===== config.mk =====
export PLATFORM = asap7
export DESIGN_NAME = dram_arb_cpu
export DESIGN_NICKNAME = d
export VERILOG_FILES = /design/src/rtl/dram_arb_cpu.sv
export SDC_FILE = /design/constraint.sdc
export NUM_CORES = 1
export LEC_CHECK = 0
export BUFFER_PORTS_ARGS = -buffer_cell BUFx2_ASAP7_75t_R
export CAP_MARGIN = 20
export CELL_PAD_IN_SITES_DETAIL_PLACEMENT = 0
export CELL_PAD_IN_SITES_GLOBAL_PLACEMENT = 1
export CORE_MARGIN = 1
export CORE_UTILIZATION = 40
export CORNER = TC
export CTS_BUF_LIST = BUFx16f_ASAP7_75t_R
export DETAILED_ROUTE_END_ITERATION = 10
export PLACE_DENSITY = 0.91
export REMOVE_ABC_BUFFERS = 1
export SETUP_SLACK_MARGIN = 20.0
export SLEW_MARGIN = 20
export SYNTH_ARGS = -nofsm -noshare
export SYNTH_HDL_FRONTEND = slang
export SYNTH_SLANG_ARGS = --single-unit

===== constraint.sdc =====
# times in ps, capacitances in fF
create_clock -name clk -period 275 [get_ports clk]
set_input_delay 55 -clock clk [delete_from_list [all_inputs] [get_ports clk]]
set_output_delay 55 -clock clk [all_outputs]
set_load 0.5 [all_outputs]

===== src/rtl/dram_arb_cpu.sv =====
// Per-DRAM-cycle arbiter between the CPU port, the video fetcher and refresh.
// One command per 4-clock cycle is decided at c3, issued at c0, and read data is routed back to its owner.
module dram_arb_cpu #(
  parameter int REF_PERIOD  = 54,
  parameter int REF_MAXWAIT = 4
) (
  input  logic        clk,
  input  logic        rst,
  input  logic        c0,
  input  logic        c1,
  input  logic        c2,
  input  logic        c3,
  input  logic        cpu_req,
  input  logic        cpu_rnw,
  input  logic [20:0] cpu_addr,
  input  logic        cpu_wrbsel,
  input  logic [7:0]  cpu_wrdata,
  output logic        cpu_next,
  output logic        cpu_strobe,
  output logic        cpu_latch,
  output logic [15:0] cpu_rddata,
  input  logic        vid_req,
  input  logic [20:0] vid_addr,
  output logic        vid_strobe,
  output logic [15:0] vid_rddata,
  output logic        dram_go,
  output logic        dram_ref,
  output logic        dram_rnw,
  output logic [20:0] dram_addr,
  output logic [1:0]  dram_bsel,
  output logic [15:0] dram_wrdata,
  input  logic        dram_rrdy,
  input  logic [15:0] dram_rddata
);

  localparam int CW = (REF_PERIOD > 1) ? $clog2(REF_PERIOD) : 1;
  localparam int WW = (REF_MAXWAIT > 0) ? $clog2(REF_MAXWAIT + 1) : 1;
  localparam logic [CW-1:0] CNT_RELOAD = CW'(REF_PERIOD - 1);
  localparam logic [CW-1:0] CNT_ZERO   = CW'(0);
  localparam logic [CW-1:0] CNT_ONE    = CW'(1);
  localparam logic [WW-1:0] WAIT_MAX   = WW'(REF_MAXWAIT);
  localparam logic [WW-1:0] WAIT_ZERO  = WW'(0);
  localparam logic [WW-1:0] WAIT_ONE   = WW'(1);

  typedef enum logic [1:0] {
    OWN_IDLE = 2'd0,
    OWN_CPU  = 2'd1,
    OWN_VID  = 2'd2,
    OWN_REF  = 2'd3
  } owner_t;

  owner_t        owner_r;
  owner_t        grant_s;
  logic          arb_s;
  logic          ref_force_s;
  logic          cpu_hit_s;
  logic          vid_hit_s;
  logic [CW-1:0] ref_cnt_r;
  logic          ref_pend_r;
  logic [WW-1:0] ref_wait_r;
  logic [15:0]   cpu_data_r;
  logic [15:0]   vid_data_r;

  // A decision slot needs a clean one-hot c3; a corrupted phase set never grants.
  assign arb_s       = c3 & ~c0 & ~c1 & ~c2;
  assign ref_force_s = ref_pend_r && (ref_wait_r == WAIT_MAX);
  assign cpu_next    = !vid_req && !ref_force_s;

  // Next owner: video, forced refresh, CPU, pending refresh, idle.
  always_comb begin
    grant_s = OWN_IDLE;
    if (vid_req) begin
      grant_s = OWN_VID;
    end else if (ref_force_s) begin
      grant_s = OWN_REF;
    end else if (cpu_req) begin
      grant_s = OWN_CPU;
    end else if (ref_pend_r) begin
      grant_s = OWN_REF;
    end else begin
      grant_s = OWN_IDLE;
    end
  end

  // Owner of the current DRAM cycle, updated at each decision slot.
  always_ff @(posedge clk) begin
    if (rst) begin
      owner_r <= OWN_IDLE;
    end else if (arb_s) begin
      owner_r <= grant_s;
    end else begin
      owner_r <= owner_r;
    end
  end

  // Command registers toward the DRAM controller; dram_go/dram_ref pulse for the c0 clock only.
  always_ff @(posedge clk) begin
    if (rst) begin
      dram_go     <= 1'b0;
      dram_ref    <= 1'b0;
      dram_rnw    <= 1'b0;
      dram_addr   <= 21'd0;
      dram_bsel   <= 2'b00;
      dram_wrdata <= 16'd0;
    end else begin
      dram_go  <= arb_s && (grant_s != OWN_IDLE);
      dram_ref <= arb_s && (grant_s == OWN_REF);
      if (arb_s) begin
        case (grant_s)
          OWN_CPU: begin
            dram_rnw    <= cpu_rnw;
            dram_addr   <= cpu_addr;
            dram_wrdata <= {cpu_wrdata, cpu_wrdata};
            if (cpu_rnw) begin
              dram_bsel <= 2'b11;
            end else begin
              dram_bsel <= cpu_wrbsel ? 2'b10 : 2'b01;
            end
          end
          OWN_VID: begin
            dram_rnw  <= 1'b1;
            dram_addr <= vid_addr;
            dram_bsel <= 2'b11;
          end
          OWN_REF: begin
            dram_rnw <= 1'b1;
          end
          default: begin
            dram_rnw <= dram_rnw;
          end
        endcase
      end
    end
  end

  // Refresh timer; a fresh expiry outranks a same-slot grant so the request is never lost.
  always_ff @(posedge clk) begin
    if (rst) begin
      ref_cnt_r  <= CNT_RELOAD;
      ref_pend_r <= 1'b0;
      ref_wait_r <= WAIT_ZERO;
    end else if (arb_s) begin
      if (ref_cnt_r == CNT_ZERO) begin
        ref_cnt_r  <= CNT_RELOAD;
        ref_pend_r <= 1'b1;
      end else begin
        ref_cnt_r  <= ref_cnt_r - CNT_ONE;
        ref_pend_r <= (grant_s == OWN_REF) ? 1'b0 : ref_pend_r;
      end
      if (grant_s == OWN_REF) begin
        ref_wait_r <= WAIT_ZERO;
      end else if (ref_pend_r && (ref_wait_r != WAIT_MAX)) begin
        ref_wait_r <= ref_wait_r + WAIT_ONE;
      end else begin
        ref_wait_r <= ref_wait_r;
      end
    end
  end

  // Route a returning read to its owner; writes, refresh and idle cycles drop it.
  always_comb begin
    cpu_hit_s = 1'b0;
    vid_hit_s = 1'b0;
    if (!rst && dram_rrdy) begin
      case (owner_r)
        OWN_CPU: cpu_hit_s = dram_rnw;
        OWN_VID: vid_hit_s = 1'b1;
        default: begin
          cpu_hit_s = 1'b0;
          vid_hit_s = 1'b0;
        end
      endcase
    end else begin
      cpu_hit_s = 1'b0;
      vid_hit_s = 1'b0;
    end
  end

  assign cpu_strobe = cpu_hit_s;
  assign vid_strobe = vid_hit_s;
  assign cpu_rddata = cpu_hit_s ? dram_rddata : cpu_data_r;
  assign vid_rddata = vid_hit_s ? dram_rddata : vid_data_r;

  // Hold captured read words and stretch cpu_latch up to the next decision slot.
  always_ff @(posedge clk) begin
    if (rst) begin
      cpu_data_r <= 16'd0;
      vid_data_r <= 16'd0;
      cpu_latch  <= 1'b0;
    end else begin
      cpu_data_r <= cpu_hit_s ? dram_rddata : cpu_data_r;
      vid_data_r <= vid_hit_s ? dram_rddata : vid_data_r;
      if (cpu_hit_s) begin
        cpu_latch <= 1'b1;
      end else if (arb_s) begin
        cpu_latch <= 1'b0;
      end else begin
        cpu_latch <= cpu_latch;
      end
    end
  end

endmodule


==> results.sh, run 1 <==
export IMPL_crit_required_ps=220
export IMPL_final_cell_mix="144 x BUFx2_ASAP7_75t_R, 79 x DFFHQNx1_ASAP7_75t_R, 65 x OA211x2_ASAP7_75t_R"
export IMPL_pin_count_of_the_biggest_net_entering_global_routing=36
export IMPL_route_final_wire_length_um=1300
export IMPL_cap_violations=0
export IMPL_p_comb_frac=0.088
export IMPL_maximum_number_of_buffers_from_clock_root_to_sink=2
export IMPL_pwr_share_clk=0.522
export IMPL_core_rowCount=44
export IMPL_core_um2=142
export IMPL_cts_buffers=9
export IMPL_fin_nets=657
export IMPL_worst_slack_ps=-47.4
export IMPL_cp_startpoint="owner_r[1]"
export IMPL_maxSlewViolCount=0
export IMPL_m4_usage=0.0234
export IMPL_yosys_register_bits=79
export IMPL_slew_headroom=0.682
export IMPL_intPower_uw=716
export IMPL_top_reg_cell_synth="DFFHQNx1_ASAP7_75t_R"
export IMPL_synthesis_instances=431
export IMPL_vias_per_cell=6.89
export IMPL_setup_repair_after_global_routing_missed_its_margin="yes"
export IMPL_post_dp_hpwl_um=930
export IMPL_critical_path_endpoint_type="primary output"
export IMPL_htree_num_levels=3
export IMPL_share_seq_of_total_power=0.391
export IMPL_finalWeightedCongestion=0.545
export IMPL_die_width_um=14.0
export IMPL_tritoncts="done"
export IMPL_clock_skew_final_ps=3.92
export IMPL_placed_cells=644
export IMPL_clock_sinks=79
export IMPL_power_density_nw_per_um2=11900
export IMPL_avgSynthCellArea_um2=0.134
export IMPL_m4RoutedLength_um=114
export IMPL_total_of_endpoints_with_negative_setup_slack_in_the_final_report=34
export IMPL_tightest_slew_ps=102
export IMPL_final_seq_area_um2=23.0
export IMPL_final_common_cell="BUFx2_ASAP7_75t_R"
export IMPL_path_clk_slew_ps=12
export IMPL_final_hold_worst_slack_ps=44.3
export IMPL_port_buffers=154
export IMPL_period_minus_slack_ps=322
export IMPL_via_count_of_the_first_global_routing_pass=4341
export IMPL_final_min_period_over_clock_period=1.17
export IMPL_violations="setup timing"
export IMPL_critical_path_startpoint_type="register"
export IMPL_groute_layer_m2_usage=0.165
export IMPL_grt_pass1_wl_um=1980
export IMPL_post_layout_total_power_uw=908
export IMPL_worst_r2r_setup_slack_ps=31
export IMPL_fp_dieH_um=14.0
export IMPL_drcViolationCount=0
export IMPL_vias=4634
export IMPL_gr_max_usage_layer="M2"
export IMPL_worstSkewPairLatency_ps=48
export IMPL_timing_worst_setup_path_type="reg2out"
export IMPL_worst_ep_arrival_time_ps=267
export IMPL_outcome="finished with violations"
export IMPL_detailedRoute_firstPassIterationCount=4
export IMPL_m3_usage=0.150
export IMPL_antenna_left=0
export IMPL_setup_worst_path_end="vid_rddata[15]"
export IMPL_achievable_frequency_ghz=3.10
export IMPL_grt_ovfl_total=0
export IMPL_peakVddDrop_mv=6.11
export IMPL_power_switching_uw=191
export IMPL_fin_setup_tns_ps=-1340
export IMPL_initial_core_util=0.407
export IMPL_syn2layout_area_growth_pct=32.3
export IMPL_post_route_cells_drive_above_1_share=0.586
export IMPL_cts_root_buf="BUFx16f_ASAP7_75t_R"
export IMPL_power_leakage_uw=0.0810
export IMPL_globalRouteTotalUtil=0.0770
export IMPL_postSynth_asyncResetShare=0
export IMPL_netlist_area_um2=57.7
export IMPL_num_fill_cells=732
export IMPL_path_max_fanout=29
export IMPL_worst_r2r_path_depth=4
export IMPL_switching_share=0.211
export IMPL_drt_wl_cell_um=1.93
export IMPL_reg2reg_to="dram_addr[7]"
export IMPL_multi_input_comb_area_um2=29.7
export IMPL_fp_dieArea_um2=196
export IMPL_post_synth_num_cell_types=29
export IMPL_drt_iter0_drc=82
export IMPL_pin_count=155
export IMPL_yosys_warnings=1
export IMPL_wl_m2_um=464
export IMPL_min_path_type="in2reg"
export IMPL_seq_area_frac_synth=0.399
export IMPL_num_antenna_cells=0
export IMPL_hold_violations=0
export IMPL_r2r_start="ref_pend_r"
export IMPL_stdcell_count=673
export IMPL_routed_wl_m3_um=625
## area by class of cell
type,instances,share of cell area
multi-input cells,262,0.389
flip-flops and latches,79,0.302
well taps,88,0.0336
clock buffers,13,0.0546
repair buffers,179,0.190
clock inverters,3,0.00210
inverters,49,0.0288
## synthesized netlist by cell type (2+ instances only)
cell type	count	area share
OR3x1_ASAP7_75t_R	4	0.0061
OR4x1_ASAP7_75t_R	11	0.019
AND2x2_ASAP7_75t_R	25	0.038
OAI21x1_ASAP7_75t_R	3	0.0061
XOR2x2_ASAP7_75t_R	4	0.011
OA211x2_ASAP7_75t_R	65	0.13
AND5x1_ASAP7_75t_R	2	0.0040
BUFx6f_ASAP7_75t_R	3	0.0076
OR5x1_ASAP7_75t_R	2	0.0040
NOR2x1_ASAP7_75t_R	2	0.0030
AND3x1_ASAP7_75t_R	9	0.014
NAND2x1_ASAP7_75t_R	39	0.059
BUFx2_ASAP7_75t_R	33	0.042
DFFHQNx1_ASAP7_75t_R	79	0.40
AOI211x1_ASAP7_75t_R	23	0.070
AND4x1_ASAP7_75t_R	2	0.0035
BUFx3_ASAP7_75t_R	7	0.011
OA21x2_ASAP7_75t_R	37	0.065
INVx2_ASAP7_75t_R	2	0.0020
INVx1_ASAP7_75t_R	47	0.036
AOI21x1_ASAP7_75t_R	24	0.049
## layer usage
metal / up-vias / part of all wire
M1: 1811 / -
M2: 2412 / 0.36
M3: 283 / 0.48
M4: 128 / 0.088
M5: 0 / 0.075
M6: 0 / 0
M7: - / 0
## worst min-delay path by stage
stage	endpoint	slack (ps)	startpoint	depth (start not counted)
final	cpu_data_r[13]	44	dram_rddata[13]	2
after global routing	cpu_data_r[14]	43	dram_rddata[14]	2
after CTS	cpu_data_r[5]	45	dram_rddata[5]	2
after detailed placement	dram_addr[18]	58	dram_addr[18]	1
after global placement	dram_addr[14]	58	dram_addr[14]	1
after floorplan	dram_addr[0]	51	rst	1
## what timing repair did
| action | 4_1_cts | 5_1_grt |
|---|---|---|
| endpoints found under the setup margin | 58 | 43 |
| pin swaps | 6 | 4 |
| setup buffers | 2 | 3 |
| hold buffers | 0 | 0 |
| cloned | 4 | 4 |
| gates resized for setup | 22 | 14 |
## kinds of logic (layout without fill, tap and decap cells)
kind of cell,after synthesis,in the layout,share of synthesized area
compound gates,156,158,0.332
simple gates,99,99,0.157
flops,79,79,0.399
xor+xnor,5,5,0.0139
buf+inv,92,244,0.0976
## through the flow
stage	setup slack, ps	cell area (um^2)	util
3_3_place_gp	-15.2	69.5	0.490
5_1_grt	-52.4	76.3	0.538
2_1_floorplan	-79.1	54.2	-
4_1_cts	-41.4	75.2	0.531
6_report	-47.4	76.3	0.538
3_5_place_dp	-18.3	69.5	0.490
## critical path: stages, from the launching register on
cell                  delay, ps
DFFHQNx1_ASAP7_75t_R         52
BUFx3_ASAP7_75t_R            23
OR4x1_ASAP7_75t_R            42
BUFx10_ASAP7_75t_R           35
NAND2x1_ASAP7_75t_R          20
OA21x2_ASAP7_75t_R           24
BUFx2_ASAP7_75t_R            17
## flip-flops by register name (all words and copies together) (netlist names)
name and flops:
dram_bsel 2, dram_wrdata 8, ref_cnt_r 6, ref_wait_r 3
cpu_latch 1, vid_data_r 16, dram_ref 1, cpu_data_r 16
ref_pend_r 1, dram_addr 21, dram_rnw 1, dram_go 1
owner_r 2
## power by group through the flow
stage	clock network, uW	logic, uW	registers, uW
2_1_floorplan	0	34.4	363
3_3_place_gp	0	77.6	363
3_5_place_dp	0	78.1	363
4_1_cts	477	79.1	355
5_1_grt	489	83.7	354
6_report	474	79.5	355
No activity file was read; power rests on OpenSTA's default activity.
==> run 2: changes to the inputs <==
--- a/config.mk
+++ b/config.mk
@@ -8,13 +8,13 @@
 export BUFFER_PORTS_ARGS = -buffer_cell BUFx2_ASAP7_75t_R
 export CAP_MARGIN = 20
 export CELL_PAD_IN_SITES_DETAIL_PLACEMENT = 0
-export CELL_PAD_IN_SITES_GLOBAL_PLACEMENT = 1
+export CELL_PAD_IN_SITES_GLOBAL_PLACEMENT = 2
 export CORE_MARGIN = 1
-export CORE_UTILIZATION = 40
+export CORE_UTILIZATION = 32
 export CORNER = TC
 export CTS_BUF_LIST = BUFx16f_ASAP7_75t_R
 export DETAILED_ROUTE_END_ITERATION = 10
-export PLACE_DENSITY = 0.91
+export PLACE_DENSITY = 0.9
 export REMOVE_ABC_BUFFERS = 1
 export SETUP_SLACK_MARGIN = 20.0
 export SLEW_MARGIN = 20
==> run 2 against run 1 <==
  * The run still ends with setup timing unresolved
  * Final area fell by 0.92%
  * Sequential cell count did not move
  * Via count fell by 2.3%
  * Utilization fell by 11 points
  * Power fell by 5.0%
  * Sequential power barely moved
  * Register-to-register slack barely moved
  * Worst hold slack improved by 1.3 ps
  * Setup slack got worse by 2.1 ps
  * Wire length rose by 4.2%
  * Clock power fell by 10%
  * Fmax fell by 0.65%
==> results.sh, run 2 (synthesis gave the netlist of run 1 again) <==
export IMPL_switching_share=0.221
export IMPL_htree_num_levels=3
export IMPL_antenna_left=0
export IMPL_worst_ep_arrival_time_ps=269
export IMPL_fp_dieH_um=15.4
export IMPL_die_width_um=15.4
export IMPL_critical_path_endpoint_type="primary output"
export IMPL_wl_m2_um=495
export IMPL_final_min_period_over_clock_period=1.18
export IMPL_placed_cells=656
export IMPL_crit_path_cell_trace="INVx1 -> OR5x1 -> BUFx6f -> NAND2x1 -> OA21x2 -> BUFx2"
export IMPL_cts_root_buf="BUFx16f_ASAP7_75t_R"
export IMPL_initial_core_util=0.326
export IMPL_setup_repair_after_global_routing_missed_its_margin="yes"
export IMPL_reg_largest_list="dram_addr (21), cpu_data_r (16), vid_data_r (16)"
export IMPL_final_cell_mix="145 x BUFx2_ASAP7_75t_R, 79 x DFFHQNx1_ASAP7_75t_R, 65 x OA211x2_ASAP7_75t_R"
export IMPL_share_seq_of_total_power=0.412
export IMPL_drt_wl_cell_um=1.99
export IMPL_vias=4526
export IMPL_pin_count=155
export IMPL_tritoncts="done"
export IMPL_grt_ovfl_total=0
export IMPL_register_containing_the_most_flip_flops_in_the_final_layout="dram_addr"
export IMPL_post_route_cells_drive_above_1_share=0.588
export IMPL_achievable_frequency_ghz=3.08
export IMPL_grt_pass1_wl_um=2130
export IMPL_final_hold_worst_slack_ps=45.6
export IMPL_post_dp_hpwl_um=1030
export IMPL_timing_worst_setup_path_type="reg2out"
export IMPL_maximum_number_of_buffers_from_clock_root_to_sink=2
export IMPL_port_buffers=154
export IMPL_cts_buffers=9
export IMPL_vias_per_cell=6.65
export IMPL_final_common_cell="BUFx2_ASAP7_75t_R"
export IMPL_violations="setup timing"
export IMPL_clock_skew_final_ps=3.38
export IMPL_slew_headroom=0.684
export IMPL_drt_iter0_drc=96
export IMPL_tightest_slew_ps=101
export IMPL_core_rowCount=49
export IMPL_drcViolationCount=0
export IMPL_route_final_wire_length_um=1360
export IMPL_num_antenna_cells=0
export IMPL_post_place_ws_ps=-13.4
export IMPL_hold_start="dram_rddata[9]"
export IMPL_crit_required_ps=220
export IMPL_m4RoutedLength_um=84
export IMPL_fp_dieArea_um2=238
export IMPL_worst_r2r_path_depth=5
export IMPL_final_design_area_no_fill_um2=75.6
export IMPL_intPower_uw=671
export IMPL_fin_nets=656
export IMPL_worst_slack_ps=-49.5
export IMPL_largest_register_ffs=21
export IMPL_globalRouteTotalUtil=0.0689
export IMPL_holdBufCountCts=0
export IMPL_core_um2=177
export IMPL_finalWeightedCongestion=0.541
export IMPL_outcome="finished with violations"
export IMPL_routed_wl_m3_um=640
export IMPL_via_count_of_the_first_global_routing_pass=4407
export IMPL_peakVddDrop_mv=3.51
export IMPL_hold_violations=0
export IMPL_worstSkewPairLatency_ps=47
export IMPL_r2r_start="ref_pend_r"
export IMPL_period_minus_slack_ps=324
export IMPL_p_comb_frac=0.094
export IMPL_worst_r2r_setup_slack_ps=30
export IMPL_power_switching_uw=191
export IMPL_power_density_nw_per_um2=11400
export IMPL_detailedRoute_firstPassIterationCount=3
export IMPL_clock_sinks=79
export IMPL_destination_of_the_worst_hold_path="vid_data_r[9]"
export IMPL_cap_violations=0
export IMPL_min_path_type="in2reg"
export IMPL_cp_slowest_cell="DFFHQNx1_ASAP7_75t_R"
export IMPL_pin_count_of_the_biggest_net_entering_global_routing=33
export IMPL_cpPeakStageDelay_ps=59
export IMPL_critical_path_startpoint_type="register"
export IMPL_pwr_share_clk=0.494
export IMPL_stdcell_count=681
export IMPL_place_area_um2=70.2
export IMPL_path_clk_slew_ps=11
export IMPL_syn2layout_area_growth_pct=31.1
export IMPL_power_leakage_uw=0.0782
export IMPL_total_of_endpoints_with_negative_setup_slack_in_the_final_report=34
export IMPL_reg2reg_to="dram_addr[10]"
export IMPL_maxSlewViolCount=0
export IMPL_path_max_fanout=22
export IMPL_min_path_cells=2
[run 2: worst max-delay path by stage]
stage | start | endpoint | slack (ps) | depth (start not counted)
after global routing | owner_r[1] | cpu_rddata[12] | -58 | 6
after floorplan | dram_rrdy | cpu_rddata[0] | -79 | 4
after detailed placement | dram_rrdy | cpu_rddata[14] | -13 | 7
final | owner_r[1] | cpu_rddata[9] | -49 | 6
after global placement | dram_rrdy | cpu_rddata[10] | -11 | 7
after CTS | owner_r[1] | cpu_rddata[14] | -52 | 6
[run 2: metal layers]
layer | track usage | up-vias | part of all wire
M6 | 0 | 0 | 0
M4 | 0.0192 | 131 | 0.062
M3 | 0.134 | 247 | 0.47
M1 | - | 1804 | -
M5 | 0.0478 | 2 | 0.10
M2 | 0.138 | 2342 | 0.37
M7 | 0 | - | 0
[run 2: layout make-up]
| type | count | area, um^2 |
|---|---|---|
| clock inverter | 4 | 0.292 |
| tap | 98 | 2.86 |
| timing repair buffer | 180 | 14.2 |
| sequential | 79 | 23.0 |
| inverter | 49 | 2.19 |
| clock buffer | 11 | 3.53 |
| fill | 897 | 102 |
| multi-input combinational | 260 | 29.5 |
[run 2: power groups by stage]
| stage | Clock (uW) | Combinational [uW] | Sequential (uW) |
|---|---|---|---|
| final | 426 | 81.3 | 355 |
| after global routing | 442 | 85.9 | 355 |
| after CTS | 430 | 81.4 | 355 |
| after detailed placement | 0 | 79.8 | 363 |
| after global placement | 0 | 79.4 | 363 |
| after floorplan | 0 | 34.4 | 363 |
[run 2: stage by stage]
step                      utilization  power, uW  TNS, ps
after floorplan                     -        397    -3747
final                           0.427        862    -1479
after global placement          0.396        442     -175
after CTS                       0.424        866    -1599
after global routing            0.427        882    -1781
after detailed placement        0.396        443     -175
[run 2: timing repair]
action / 4_1_cts / 5_1_grt
pin swaps: 2 / 3
endpoints found under the hold margin: 0 / 0
resized for setup: 21 / 0
cloned: 2 / 0
setup buffers: 2 / 6
endpoints found under the setup margin: 35 / 56
[run 2: critical path, delay by kind of cell, from the launching register on]
family / cells / cell delay, ps
buffers and inverters: 3 / 62
and+or+nand+nor: 2 / 74
AOI/OAI and AO/OA: 1 / 23
DFF: 1 / 59
